`config.mk`:
```
export PLATFORM = ihp-sg13g2
export DESIGN_NAME = centroid_sched
export DESIGN_NICKNAME = d
export VERILOG_FILES = /design/src/rtl/centroid_sched.sv
export SDC_FILE = /design/constraint.sdc
export NUM_CORES = 1
export LEC_CHECK = 0
export BUFFER_PORTS_ARGS = -buffer_cell sg13g2_buf_2
export CORE_MARGIN = 20
export CORE_UTILIZATION = 45
export CTS_BUF_LIST = sg13g2_buf_4 sg13g2_buf_8
export CTS_CLUSTER_SIZE = 5
export DETAILED_ROUTE_END_ITERATION = 6
export GPL_TIMING_DRIVEN = 1
export PLACE_DENSITY = 0.77
export SYNTH_ARGS = -nofsm -noshare
export SYNTH_HDL_FRONTEND = slang
export SYNTH_SLANG_ARGS = --single-unit
```
`constraint.sdc`:
```
create_clock -name clk_in -period 2.6 [get_ports clk_in]
set_input_delay 0.39 -clock clk_in [delete_from_list [all_inputs] [get_ports clk_in]]
set_output_delay 0.39 -clock clk_in [all_outputs]
set_load 0.05 [all_outputs]
```
`src/rtl/centroid_sched.sv`:
```
// Per-frame centroid scheduler: latches the threshold accumulators on frame-done and
// sequences a shared divider (x then y) and a sqrt core, publishing one coherent result set.
module centroid_sched #(
  parameter int ACC_W    = 32,
  parameter int OUT_W    = 10,
  parameter int MIN_SIZE = 16,
  parameter int TIMEOUT  = 255
) (
  input  logic                 clk_in,
  input  logic                 rst_n_in,
  input  logic                 frame_done_in,
  input  logic [ACC_W-1:0]     size_in,
  input  logic [ACC_W-1:0]     sum_x_in,
  input  logic [ACC_W-1:0]     sum_y_in,
  output logic [ACC_W-1:0]     div_dividend_out,
  output logic [ACC_W-1:0]     div_divisor_out,
  output logic                 div_valid_out,
  input  logic                 div_ready_in,
  input  logic [ACC_W-1:0]     div_quot_in,
  input  logic                 div_valid_in,
  output logic [ACC_W-1:0]     sqrt_data_out,
  output logic                 sqrt_valid_out,
  input  logic                 sqrt_ready_in,
  input  logic [ACC_W/2-1:0]   sqrt_root_in,
  input  logic                 sqrt_valid_in,
  output logic [OUT_W-1:0]     x_mean_out,
  output logic [OUT_W-1:0]     y_mean_out,
  output logic [ACC_W/2-1:0]   radius_out,
  output logic                 result_valid_out,
  output logic                 target_lost_out,
  output logic                 busy_out,
  output logic [7:0]           overrun_cnt_out,
  output logic                 timeout_out
);
  localparam int RW = ACC_W / 2;

  typedef enum logic [2:0] {IDLE, ISSUE_X, ISSUE_Y, WAIT, DONE} state_t;

  state_t            state_q, state_d;
  logic [ACC_W-1:0]  size_q, sumx_q, sumy_q;
  logic              xg_q, xg_d, yg_q, yg_d, rg_q, rg_d, sqiss_q, sqiss_d;
  logic [OUT_W-1:0]  xres_q, xres_d, yres_q, yres_d;
  logic [RW-1:0]     rres_q, rres_d;
  logic [31:0]       tcnt_q, tcnt_d;
  logic [OUT_W-1:0]  xout_q, yout_q;
  logic [RW-1:0]     rout_q;
  logic              lost_q, tmo_q, tmo_set, active;
  logic [7:0]        ovr_q;

  function automatic logic [OUT_W-1:0] sat(input logic [ACC_W-1:0] q);
    if (|q[ACC_W-1:OUT_W]) return '1;
    return q[OUT_W-1:0];
  endfunction

  assign active = (state_q == ISSUE_X) || (state_q == ISSUE_Y) || (state_q == WAIT);

  always_comb begin
    state_d          = state_q;
    xg_d             = xg_q;
    yg_d             = yg_q;
    rg_d             = rg_q;
    sqiss_d          = sqiss_q;
    xres_d           = xres_q;
    yres_d           = yres_q;
    rres_d           = rres_q;
    tcnt_d           = tcnt_q;
    tmo_set          = 1'b0;
    div_dividend_out = sumx_q;
    div_divisor_out  = size_q;
    div_valid_out    = 1'b0;
    sqrt_valid_out   = 1'b0;

    if (active) begin
      // sqrt request runs independently of the divider until it is accepted
      sqrt_valid_out = !sqiss_q;
      if (sqrt_valid_out && sqrt_ready_in) sqiss_d = 1'b1;
      if (div_valid_in) begin
        if (!xg_q) begin
          xg_d   = 1'b1;
          xres_d = sat(div_quot_in);
        end else if (!yg_q) begin
          yg_d   = 1'b1;
          yres_d = sat(div_quot_in);
        end
      end
      if (sqrt_valid_in && !rg_q) begin
        rg_d   = 1'b1;
        rres_d = sqrt_root_in;
      end
    end

    case (state_q)
      IDLE: begin
        if (frame_done_in && (size_in >= ACC_W'(MIN_SIZE))) begin
          state_d = ISSUE_X;
          xg_d    = 1'b0;
          yg_d    = 1'b0;
          rg_d    = 1'b0;
          sqiss_d = 1'b0;
          tcnt_d  = '0;
        end
      end
      ISSUE_X: begin
        div_valid_out = 1'b1;
        if (div_ready_in) state_d = ISSUE_Y;
      end
      ISSUE_Y: begin
        div_dividend_out = sumy_q;
        div_valid_out    = 1'b1;
        if (div_ready_in) state_d = WAIT;
      end
      WAIT: begin
        // results landing this cycle count, so DONE follows the last one directly
        if (xg_d && yg_d && rg_d) state_d = DONE;
      end
      DONE:    state_d = IDLE;
      default: state_d = IDLE;
    endcase

    if (state_q != IDLE) begin
      tcnt_d = tcnt_q + 32'd1;
      if (state_q != DONE && tcnt_q == 32'(TIMEOUT - 1)) begin
        state_d = IDLE;
        tmo_set = 1'b1;
      end
    end
  end

  always_ff @(posedge clk_in or negedge rst_n_in) begin
    if (!rst_n_in) begin
      state_q <= IDLE;
      size_q  <= '0;
      sumx_q  <= '0;
      sumy_q  <= '0;
      xg_q    <= 1'b0;
      yg_q    <= 1'b0;
      rg_q    <= 1'b0;
      sqiss_q <= 1'b0;
      xres_q  <= '0;
      yres_q  <= '0;
      rres_q  <= '0;
      tcnt_q  <= '0;
      xout_q  <= '0;
      yout_q  <= '0;
      rout_q  <= '0;
      lost_q  <= 1'b0;
      tmo_q   <= 1'b0;
      ovr_q   <= '0;
    end else begin
      state_q <= state_d;
      xg_q    <= xg_d;
      yg_q    <= yg_d;
      rg_q    <= rg_d;
      sqiss_q <= sqiss_d;
      xres_q  <= xres_d;
      yres_q  <= yres_d;
      rres_q  <= rres_d;
      tcnt_q  <= tcnt_d;
      if (state_q == IDLE && frame_done_in) begin
        size_q <= size_in;
        sumx_q <= sum_x_in;
        sumy_q <= sum_y_in;
        if (size_in < ACC_W'(MIN_SIZE)) lost_q <= 1'b1;
      end
      // outputs load on entry to DONE so they change together with the valid pulse
      if (state_d == DONE && state_q != DONE) begin
        xout_q <= xres_d;
        yout_q <= yres_d;
        rout_q <= rres_d;
        lost_q <= 1'b0;
      end
      if (tmo_set) tmo_q <= 1'b1;
      if (frame_done_in && state_q != IDLE && ovr_q != 8'hFF) ovr_q <= ovr_q + 8'd1;
    end
  end

  assign sqrt_data_out    = size_q;
  assign x_mean_out       = xout_q;
  assign y_mean_out       = yout_q;
  assign radius_out       = rout_q;
  assign result_valid_out = (state_q == DONE);
  assign target_lost_out  = lost_q;
  assign busy_out         = (state_q != IDLE);
  assign overrun_cnt_out  = ovr_q;
  assign timeout_out      = tmo_q;
endmodule
```
; ---- Yosys cells after proc, flatten, opt, wreduce, memory -nomap -nowiden
; Cells that the tools add are included.
; Widths: inputs -> output; s select.
[word_totals]
input_bits = 151
elab_cells = 109
ff_bits = 217
[op_classes]
add_sub_neg = 2
muxes = 55
magnitude_cmp = 2
reduce_logical = 24
n_eq_ne = 8
[ops]
columns = cell, count
row1 = $mux 32, 4
row2 = $mux 10, 10
row3 = $add 32x1->32 const B, 1
row4 = $eq 32x8->1 const B, 1
row5 = $ge 32x5->1 const B, 1
row6 = $lt 32x5->1 const B, 1
row7 = $mux 1, 32
row8 = $mux 16, 2
row9 = $reduce_or 22->1, 1
row10 = $mux 3, 6
row11 = $pmux 3 s4, 1
row12 = $logic_and 1x1->1, 10
row13 = $add 8x1->8 const B, 1
row14 = $ne 8x8->1 const B, 1
row15 = $reduce_bool 2->1, 4
row16 = $eq 3x2->1 const B, 2
row17 = $eq 3x3->1 const B, 2
row18 = $reduce_and 2->1, 2
row19 = $eq 3x1->1 const B, 1
row20 = $logic_not 3->1, 1
row21 = $ne 3x3->1 const B, 1
row22 = $reduce_bool 3->1, 1
row23 = $logic_not 1->1, 2
row24 = $logic_or 1x1->1, 2
row25 = $reduce_or 2->1, 1

; ---- Logic depth before layout (Yosys ltp)
; Gate-level depths: netlist of the first run.
[depth]
depth_word = 14
depth_mapped = 10
mapped_depth_nobuf = 6

; ---- Least setup slack after synthesis of the first run
; Ideal clock, no wire load.
[synth_path]
path_kind = reg-to-output
from = reg state_q[1]
to = out div_dividend_out[10]
stages_incl_launch_ff = 6
path_buffers = 2
slack_ps = 1182
t_arrival_ps = 1028
t_required_ps = 2210
path_cell_list = dfrbpq_1 -> buf_2 -> inv_1 -> nor3_2 -> buf_1 -> mux2_1
[synth_between]
elab_chain_len = 2
[synth_lines]
columns = item, line_no
row1 = from (decl), 39  ; state_t state_q, state_d;
row2 = from (signal assigned), 150  ; state_q <= state_d;
row3 = $eq 3x2->1, 92  ; case (state_q)
row4 = $mux 32, 92
row5 = to (decl), 15  ; output logic [ACC_W-1:0] div_dividend_out,
; No other way between the ends.

; ---- Worst setup path in the final report of the first run
[layout_path]
from = reg state_q[2]
to = out div_dividend_out[28]
; Same word-level chain as after synthesis.

==> results of run 1 <==
[registers in the layout, indices dropped and copies added (netlist names), 3 cells and up]
signal	flops
sumy_q	32
y_mean_out	10
tcnt_q	32
rres_q	16
xres_q	10
state_q	3
sumx_q	32
yres_q	10
overrun_cnt_out	8
x_mean_out	10
radius_out	16
div_divisor_out	32
[routing by layer]
layer	vias up	track usage, %	routed length, µm
Metal5	-	0	0
Metal4	0	0.187	1010
Metal3	171	13.6	16500
Metal2	3371	21.7	20600
Metal1	3643	-	-
[cells in the mapped netlist, drive strengths merged]
cell type	count	share of area, %
nor2b	3	0.16
nand3	33	1.7
a22oi	22	1.4
and4	10	0.84
inv	40	1.2
a21o	2	0.14
a221oi	2	0.17
mux2	182	19
o21ai	27	1.4
xnor2	6	0.50
nand4	19	1.2
nand2	14	0.58
nor4	18	1.2
nor2	46	2.0
nand2b	5	0.26
and2	15	0.78
dfrbpq	217	61
xor2	2	0.17
and3	2	0.14
nand3b	2	0.14
buf	77	4.3
or4	4	0.33
nor3	10	0.72
a21oi	26	1.4
[cell families after synthesis]
kind of cell | count (synthesis)
compound gates | 79
buf+inv | 117
flops | 217
xor+xnor | 8
mux | 182
simple gates | 181
[layout by cell type, fill, tap and decap left out]
cell type	count
nand3_1	33
a221oi_1	2
nor2_1	42
a21o_1	2
and4_1	9
a21oi_1	25
and3_1	2
nor4_2	1
dfrbpq_1	217
inv_1	40
or4_1	4
buf_2	301
buf_1	75
o21ai_1	27
nor3_1	5
a21oi_2	1
and4_2	1
nand2_1	14
nand2b_1	5
xor2_1	2
nor2b_1	3
nand3b_1	2
nor2_2	4
a22oi_1	22
nor4_1	17
buf_8	59
xnor2_1	6
and2_1	15
nand4_1	19
mux2_1	182
nor3_2	5
[report_power, final]
part | switching [W] | internal, W
clock network | 0.000944 | 0.00163
registers | 0.000561 | 0.00628
logic | 0.00334 | 0.00198
total | 0.00484 | 0.00990
[per-stage QoR]
step           total power [W]  cell area, µm²  setup slack (ns)  utilization, %
2_1_floorplan           0.0107           17600              1.18               -
3_3_place_gp            0.0121           20100             0.691            52.9
3_5_place_dp            0.0122           20100             0.662            52.9
4_1_cts                 0.0148           21500             0.467            56.4
5_1_grt                 0.0153           21500             0.348            56.4
6_report                0.0147           21500             0.519            56.4
[worst max-delay path, delay by kind of cell, from the launching register on]
family        cells  cell delay, ns
buf+inv           3            0.62
flops             1            0.22
mux               1            0.23
simple gates      1            0.33
[path summary, 6_finish.rpt]
path,cells after the start,endpoint
min in group asynchronous,1,x_mean_out[6]
setup / recovery,5,div_dividend_out[28]
hold reg to reg,2,sqiss_q
hold / removal,2,sqiss_q
setup reg to reg,6,sumx_q[1]
max in group asynchronous,5,sumx_q[9]
[layout make-up]
cell class / instances / area (µm²) / share of cell area (%)
Sequential cell: 217 / 10600 / 49.5
Clock buffer: 58 / 1370 / 6.37
Multi-Input combinational cell: 450 / 5950 / 27.7
Inverter: 40 / 218 / 1.01
Timing Repair Buffer: 377 / 3300 / 15.4
==> metrics.log, run 1 <==
[metrics] outcome: finished, final reports clean
[metrics] slack of the worst reg-to-reg path: 0.84 ns
[metrics] number of buffers created by CTS: 53
[metrics] initial cell density of the core: 46.2%
[metrics] maximum clock path buffer count: 3
[metrics] total number of clock tree sinks: 217
[metrics] setup TNS: 0 ns
[metrics] Worst Path Arrival: 1.69 ns
[metrics] syn_area_per_cell: 22.4 µm²
[metrics] slew at the pin closest to its max-slew limit: 0.666 ns
[metrics] post-detailed-placement half-perimeter wirelength: 30.1 mm
[metrics] instance count of the mapped netlist: 784
[metrics] fraction of the mapped netlist area in simple logic gates: 9.99%
[metrics] CTS clock-pin slew for the worst setup and hold paths: 0.03 ns
[metrics] post-route worst hold slack: 0.285 ns
[metrics] Cell Rows: 51
[metrics] fraction of the mapped netlist area in compound gates: 4.44%
[metrics] all-layer global routing usage: 8.66%
[metrics] Final setup violation count: 0
[metrics] Tap Count: 0
[metrics] post-detailed-routing wire length: 38.1 mm
[metrics] warning count from the yosys run: 1
[metrics] multiplexer fraction of the synthesized cell area: 18.8%
[metrics] remaining antenna violation count after routing: 0
[metrics] drt initial violations: 459
[metrics] Post-Route Skew: 0.0113 ns
[metrics] final instance count without filler cells: 1142
[metrics] number of iterations in the first detailed-routing pass: 5
[metrics] power per unit of standard cell area: 687 nW/µm²
[metrics] GRT Residual Overflow: 0
[metrics] Post-Place Cells: 1084
[metrics] number of vias per cell after detailed routing: 6.29
[metrics] RSZ-0062 raised after global routing: false
[metrics] Post-layout nets: 1290
[metrics] clock tree from TritonCTS: built
[metrics] min Tclk post-route: 2.08 ns
[metrics] overall via count from detail_route: 7185
[metrics] maximum frequency from static timing analysis: 481 MHz
[metrics] total nets after synthesis: 935
[metrics] number of synthesized register bits: 217
[metrics] H-tree depth reported by CTS: 3
[metrics] maximum number of pins on one net before global-route repair: 9
[metrics] drt wl/cell: 33.4 µm
[metrics] count of different cell masters after synthesis: 32
[metrics] clock network latency to the later pin of the worst-skew pair: 0.29 ns
[metrics] critical path type: reg2out
[metrics] area growth from synthesis to layout: 22.3%
[metrics] nature of the critical path endpoint: output port
[metrics] Maximum Capacitance Violations: 0
[metrics] relative max-transition margin: 73.4%
[metrics] Final Cycle Share: 80.0%
[metrics] hold wc startpoint: sqiss_q
[metrics] Die Wd: 238 µm
[metrics] library cell appearing most often on the critical path: buf_1
[metrics] vias in the first global route: 7608
[metrics] first-pass GRT wire length: 55.9 mm
[metrics] synthesized area: 17600 µm²
[metrics] hold buffers post-CTS: 0
[metrics] combinational family with the most area after synthesis: multiplexers
[metrics] number of hold violations in the final report: 0
[metrics] fraction of final layout cells with drive strength greater than 1: 32.6%
[metrics] total of fill cells in the finished design: 1909
[metrics] core region area: 38000 µm²
[metrics] number of buffers added on ports: 296
[metrics] beginning of the worst register-to-register path: state_q[1]
[metrics] root buffer selected by CTS: buf_8
[metrics] Critical-path top delay cell: nor3_2
[metrics] number of post-CTS setup repair buffers: 0
[metrics] launch point of the worst path: state_q[2]
[metrics] Residual DRC: 0
[metrics] Peak VDD IR: 10600 µV
[metrics] max-slew violation count: 0
[metrics] antenna diode count: 0
[metrics] crit path cell chain: buf_1 -> nor3_2 -> buf_1 -> mux2_1 -> buf_2
[metrics] class of the worst hold path: reg2reg
[metrics] number of antenna violations at the first check in global routing: 0
[metrics] IO Pins: 297
[metrics] area enclosed by the die boundary: 56400 µm²
[metrics] CP Max Fanout: 8
[metrics] crit path launch type: register
[metrics] vertical die dimension: 238 µm
[metrics] slowest stage delay, CP: 0.33 ns
[metrics] Routability Congestion: 0.542
[metrics] Pleak: 1200 nW
[metrics] sequential area share after synthesis: 60.6%
[metrics] parity-gate share of the synthesized area counting xor and xnor cells: 0.661%
[metrics] count of cells resized by post-cts repair: 0
[metrics] required time of the critical path: 2.21 ns
[metrics] number of max-fanout violations in the final report: 0
Power figures use the tool's default switching activity.
==> run 2, diff against run 1 <==
==> constraint.sdc (replaced) <==
create_clock -name clk_in -period 2.15 [get_ports clk_in]
set_input_delay 0.3225 -clock clk_in [delete_from_list [all_inputs] [get_ports clk_in]]
set_output_delay 0.3225 -clock clk_in [all_outputs]
set_load 0.05 [all_outputs]
==> run 2 against run 1 <==
Wire length rose by 0.68%. Die area did not move. Critical endpoint is now div_dividend_out[3]. First-iteration DRC count fell by 44%. Hold slack got worse by 0.052 ns. Clock power rose by 21%. Total power rose by 21%. Cell count rose by 1.5%. Non-clock buffer count rose by 17. Register-to-register slack got worse by 0.37 ns. Via count fell by 0.96%. Combinational power rose by 22%. Critical path depth rose by 1.
==> metrics.log, run 2 (same netlist as run 1, synthesis figures left out) <==
[metrics] outcome: finished, final reports clean
[metrics] slew at the pin closest to its max-slew limit: 0.459 ns
[metrics] Peak VDD IR: 10900 µV
[metrics] highest-count cells in the layout ignoring fill and taps: buf_2, dfrbpq_1, mux2_1
[metrics] H-tree depth reported by CTS: 3
[metrics] number of buffers added on ports: 296
[metrics] Maximum Capacitance Violations: 0
[metrics] CTS clock-pin slew for the worst setup and hold paths: 0.03 ns
[metrics] number of antenna violations at the first check in global routing: 0
[metrics] net switching fraction of the power: 32.9%
[metrics] core region area: 38000 µm²
[metrics] required time of the critical path: 1.83 ns
[metrics] number of max-fanout violations in the final report: 0
[metrics] Residual DRC: 0
[metrics] Tap Count: 0
[metrics] number of vias per cell after detailed routing: 6.14
[metrics] area enclosed by the die boundary: 56400 µm²
[metrics] total number of clock tree sinks: 217
[metrics] drt initial violations: 255
[metrics] relative max-transition margin: 81.7%
[metrics] GRT Residual Overflow: 0
[metrics] slowest stage delay, CP: 0.25 ns
[metrics] final core utilization: 56.8%
[metrics] Routability Congestion: 0.542
[metrics] crit path cell chain: inv_1 -> nor3_2 -> buf_4 -> buf_1 -> mux2_1 -> buf_2
[metrics] post-detailed-placement half-perimeter wirelength: 30.7 mm
[metrics] maximum number of pins on one net before global-route repair: 9
[metrics] Final setup violation count: 0
[metrics] Post-Route Skew: 0.0110 ns
[metrics] hold buffers post-CTS: 0
[metrics] nature of the critical path endpoint: output port
[metrics] all-layer global routing usage: 8.72%
[metrics] number of post-CTS setup repair buffers: 0
[metrics] Power Total: 0.0179 W
[metrics] power per unit of standard cell area: 828 nW/µm²
[metrics] Post-Place Cells: 1101
[metrics] RSZ-0062 raised after global routing: false
[metrics] maximum clock path buffer count: 3
[metrics] first-pass GRT wire length: 56.3 mm
[metrics] number of buffers created by CTS: 53
[metrics] maximum frequency from static timing analysis: 538 MHz
[metrics] min Tclk post-route: 1.86 ns
[metrics] combinational group share of total power: 36.2%
[metrics] count of cells resized by post-cts repair: 0
[metrics] most common library cell in the layout ignoring fill and taps: buf_2
[metrics] Pleak: 1190 nW
[metrics] final instance count without filler cells: 1159
[metrics] root buffer selected by CTS: buf_8
[metrics] number of iterations in the first detailed-routing pass: 4
[metrics] area used by multi-input combinational logic: 5950 µm²
[metrics] remaining antenna violation count after routing: 0
[metrics] overall via count from detail_route: 7116
[metrics] FF/Latch Area: 10600 µm²
[metrics] number of hold violations in the final report: 0
[metrics] post-detailed-routing wire length: 38.4 mm
[metrics] Critical-path top delay cell: dfrbpq_1
[metrics] initial cell density of the core: 46.2%
[metrics] Die Wd: 238 µm
[metrics] clock network latency to the later pin of the worst-skew pair: 0.29 ns
[metrics] clock group share of total power: 17.4%
[metrics] critical path type: reg2out
[metrics] fraction of final layout cells with drive strength greater than 1: 32.0%
[metrics] net switching component of the power: 0.00588 W
[metrics] Worst Path Arrival: 1.54 ns
[metrics] IO Pins: 297
[metrics] part of the total power dissipated in sequential elements: 46.4%
[metrics] max-slew violation count: 0
[metrics] top cell family by delay on the critical path: buffers and inverters
[metrics] total of fill cells in the finished design: 1939
[metrics] CP bufs+invs: 4
[metrics] CP Max Fanout: 8
[metrics] Post-layout nets: 1307
[metrics] antenna diode count: 0
[metrics] vias in the first global route: 7570
[metrics] clock tree from TritonCTS: built
[metrics] setup TNS: 0 ns
[metrics] area growth from synthesis to layout: 23.0%
[metrics] drt wl/cell: 33.1 µm
[metrics] Internal: 0.0120 W
[metrics] Final Cycle Share: 86.5%
[metrics] class of the worst hold path: in2reg
[metrics] crit path launch type: register
[metrics] vertical die dimension: 238 µm
[metrics] Cell Rows: 51
[run 2: changes by cell type in the layout (fill, tap and decap cells not counted)]
cell,before,now
buf_1,75,93
buf_2,301,299
buf_4,0,1
[run 2: power by group through the flow]
stage / Clock (W) / Combinational, W / Sequential [W]
after floorplan: 0 / 0.00379 / 0.00916
after global placement: 0 / 0.00641 / 0.00830
after detailed placement: 0 / 0.00649 / 0.00833
after CTS: 0.00314 / 0.00652 / 0.00830
after global routing: 0.00330 / 0.00683 / 0.00843
final: 0.00311 / 0.00648 / 0.00829
[run 2: final cells by class]
cell class / count / share of cell area, %
timing repair buffer: 394 / 15.9
multi-input combinational: 450 / 27.6
clock buffer: 58 / 6.34
inverter: 40 / 1.01
sequential: 217 / 49.2
[run 2: worst paths after layout]
check	from	end	slack, ns	cells past startpoint
worst max-delay path	state_q[1]	div_dividend_out[3]	0.29	6
worst min-delay path	sum_y_in[26]	sumy_q[26]	0.23	2
worst max register to register	state_q[2]	sumy_q[3]	0.47	6
worst min register to register	timeout_out	timeout_out	0.29	1
max in group asynchronous	rst_n_in	radius_out[12]	1.21	4
min in group asynchronous	rst_n_in	overrun_cnt_out[6]	0.32	1
[run 2: stage by stage]
step | setup slack [ns] | hold WS [ns] | instance area, µm²
2_1_floorplan | 0.800 | 0.262 | 17600
3_3_place_gp | 0.489 | 0.272 | 20200
3_5_place_dp | 0.429 | 0.276 | 20200
4_1_cts | 0.231 | 0.206 | 21600
5_1_grt | 0.108 | 0.190 | 21600
6_report | 0.291 | 0.234 | 21600
[run 2: per-layer routing]
layer	track usage, %	up-vias	wire length (µm)	share of wire, %
Metal1	-	3681	-	-
Metal5	0	-	0	0
Metal3	13.7	104	16600	43
Metal2	21.9	3331	21200	55
Metal4	0.179	0	613	1.6
==> run 3, diff against run 2 <==
--- a/config.mk
+++ b/config.mk
@@ -13,6 +13,7 @@
 export DETAILED_ROUTE_END_ITERATION = 6
 export GPL_TIMING_DRIVEN = 1
 export PLACE_DENSITY = 0.77
+export RECOVER_POWER = 100
 export SYNTH_ARGS = -nofsm -noshare
 export SYNTH_HDL_FRONTEND = slang
 export SYNTH_SLANG_ARGS = --single-unit
==> run 3 against run 2 <==
Total power decreased by 2.1%. Sequential share of layout area up 0.73 points. Combinational power shrank 5.7%. Hold slack barely moved. Global-route usage is the same. Wire length shrank 0.36%. Critical endpoint unchanged. Largest cell class unchanged.
==> metrics.log, run 3 (same netlist as run 1, synthesis figures left out) <==
[metrics] number of buffers created by CTS: 53
[metrics] Pleak: 1190 nW
[metrics] number of hold violations in the final report: 0
[metrics] antenna diode count: 0
[metrics] crit path launch type: register
[metrics] critical path type: reg2out
[metrics] required time of the critical path: 1.83 ns
[metrics] clock network latency to the later pin of the worst-skew pair: 0.28 ns
[metrics] core region area: 38000 µm²
[metrics] DR WL Metal3: 16.5 mm
[metrics] number of vias per cell after detailed routing: 6.16
[metrics] Residual DRC: 0
[metrics] number of antenna violations at the first check in global routing: 0
[metrics] max-slew violation count: 0
[metrics] Post-Place Cells: 1101
[metrics] final instance count without filler cells: 1159
[metrics] Final Worst Setup Slack: 0.274 ns
[metrics] maximum frequency from static timing analysis: 533 MHz
[metrics] slew at the pin closest to its max-slew limit: 0.488 ns
[metrics] area growth from synthesis to layout: 21.2%
[metrics] maximum clock path buffer count: 3
[metrics] Power Total: 0.0175 W
[metrics] worst hold stages: 2
[metrics] number of max-fanout violations in the final report: 0
[metrics] outcome: finished, final reports clean
[metrics] number of post-CTS setup repair buffers: 0
[metrics] Maximum Capacitance Violations: 0
[metrics] Post-Route Skew: 0.0108 ns
[metrics] post-detailed-placement half-perimeter wirelength: 30.7 mm
[metrics] R2R cell count: 6
[metrics] relative max-transition margin: 80.6%
[metrics] total of fill cells in the finished design: 2016
[metrics] fraction of final layout cells with drive strength greater than 1: 18.6%
[metrics] CP Max Fanout: 8
[metrics] initial cell density of the core: 46.2%
[metrics] Post-layout nets: 1307
[metrics] clock tree from TritonCTS: built
[metrics] IO Pins: 297
[metrics] maximum number of pins on one net before global-route repair: 9
[metrics] power per unit of standard cell area: 822 nW/µm²
[metrics] number of iterations in the first detailed-routing pass: 4
[metrics] crit path cell chain: inv_1 -> nor3_2 -> buf_4 -> buf_1 -> mux2_1 -> buf_1
[metrics] wire length the detailed router placed on Metal2: 20.8 mm
[metrics] Routability Congestion: 0.542
[metrics] Worst Path Arrival: 1.55 ns
[metrics] Final setup violation count: 0
[metrics] first-pass GRT wire length: 56.3 mm
[metrics] nature of the critical path endpoint: output port
[metrics] all-layer global routing usage: 8.72%
[metrics] library cell appearing most often on the critical path: buf_1
[metrics] CTS clock-pin slew for the worst setup and hold paths: 0.03 ns
[metrics] GRT Residual Overflow: 0
[metrics] Die Wd: 238 µm
[metrics] H-tree depth reported by CTS: 3
[metrics] overall via count from detail_route: 7135
[metrics] drt initial violations: 276
[metrics] vertical die dimension: 238 µm
[metrics] most common library cell in the layout ignoring fill and taps: buf_1
[metrics] min Tclk post-route: 1.88 ns
[metrics] RSZ-0062 raised after global routing: false
[metrics] drt wl/cell: 33.0 µm
[metrics] Peak VDD IR: 14100 µV
[metrics] count of cells resized by post-cts repair: 0
[metrics] setup TNS: 0 ns
[metrics] number of buffers added on ports: 296
[metrics] highest-count cells in the layout ignoring fill and taps: buf_1, dfrbpq_1, mux2_1
[metrics] root buffer selected by CTS: buf_8
[metrics] area enclosed by the die boundary: 56400 µm²
[metrics] slowest stage delay, CP: 0.24 ns
[metrics] Critical-path top delay cell: dfrbpq_1
[metrics] post-route worst hold slack: 0.234 ns
[metrics] post-place setup slack: 0.429 ns
[metrics] Cell Rows: 51
[metrics] hold buffers post-CTS: 0
[metrics] post-detailed-routing wire length: 38.3 mm
[metrics] class of the worst hold path: in2reg
[metrics] Metal4 routed WL: 882 µm
[metrics] Final Cycle Share: 87.3%
[metrics] Tap Count: 0
[metrics] total number of clock tree sinks: 217
[metrics] vias in the first global route: 7570
[metrics] remaining antenna violation count after routing: 0
[run 3: stage by stage]
step	cell area [µm²]	util, %
floorplan	17600	-
global placement	20200	53.2
detailed placement	20200	53.2
CTS	21600	56.8
global route	21300	56.0
finish	21300	56.0
[run 3: path summary, 6_finish.rpt]
kind                               from                   to  slack (ns)
min                        sum_y_in[26]           sumy_q[26]        0.23
max                          state_q[1]  div_dividend_out[3]        0.27
max in group asynchronous      rst_n_in       radius_out[12]        0.95
max reg2reg                  state_q[2]            sumy_q[3]        0.31
min in group asynchronous      rst_n_in   overrun_cnt_out[6]        0.41
min reg2reg                 timeout_out          timeout_out        0.29
[run 3: per-layer routing]
layer	up-vias	GRT usage [%]	share of wire [%]
Metal5	-	0	0
Metal2	3333	21.9	54
Metal1	3678	-	-
Metal4	0	0.179	2.3
Metal3	124	13.7	43
[run 3: power breakdown]
part | switching [W] | total, W | internal, W
Sequential | 0.000678 | 0.00828 | 0.00760
Combinational | 0.00403 | 0.00611 | 0.00209
Clock | 0.00113 | 0.00311 | 0.00197
Total | 0.00584 | 0.0175 | 0.0117
[run 3: area by class of cell]
type	instances	area, µm²	area share, %
Inverter	40	218	1.02
Sequential cell	217	10600	50.0
Timing Repair Buffer	394	3140	14.7
Clock buffer	58	1370	6.43
Multi-Input combinational cell	450	5930	27.8
[run 3: worst max-delay path, delay by kind of cell (launching register included)]
kind	cells	cell delay, ns
and+or+nand+nor	1	0.11
muxes	1	0.22
buffers and inverters	4	0.70
DFF	1	0.24
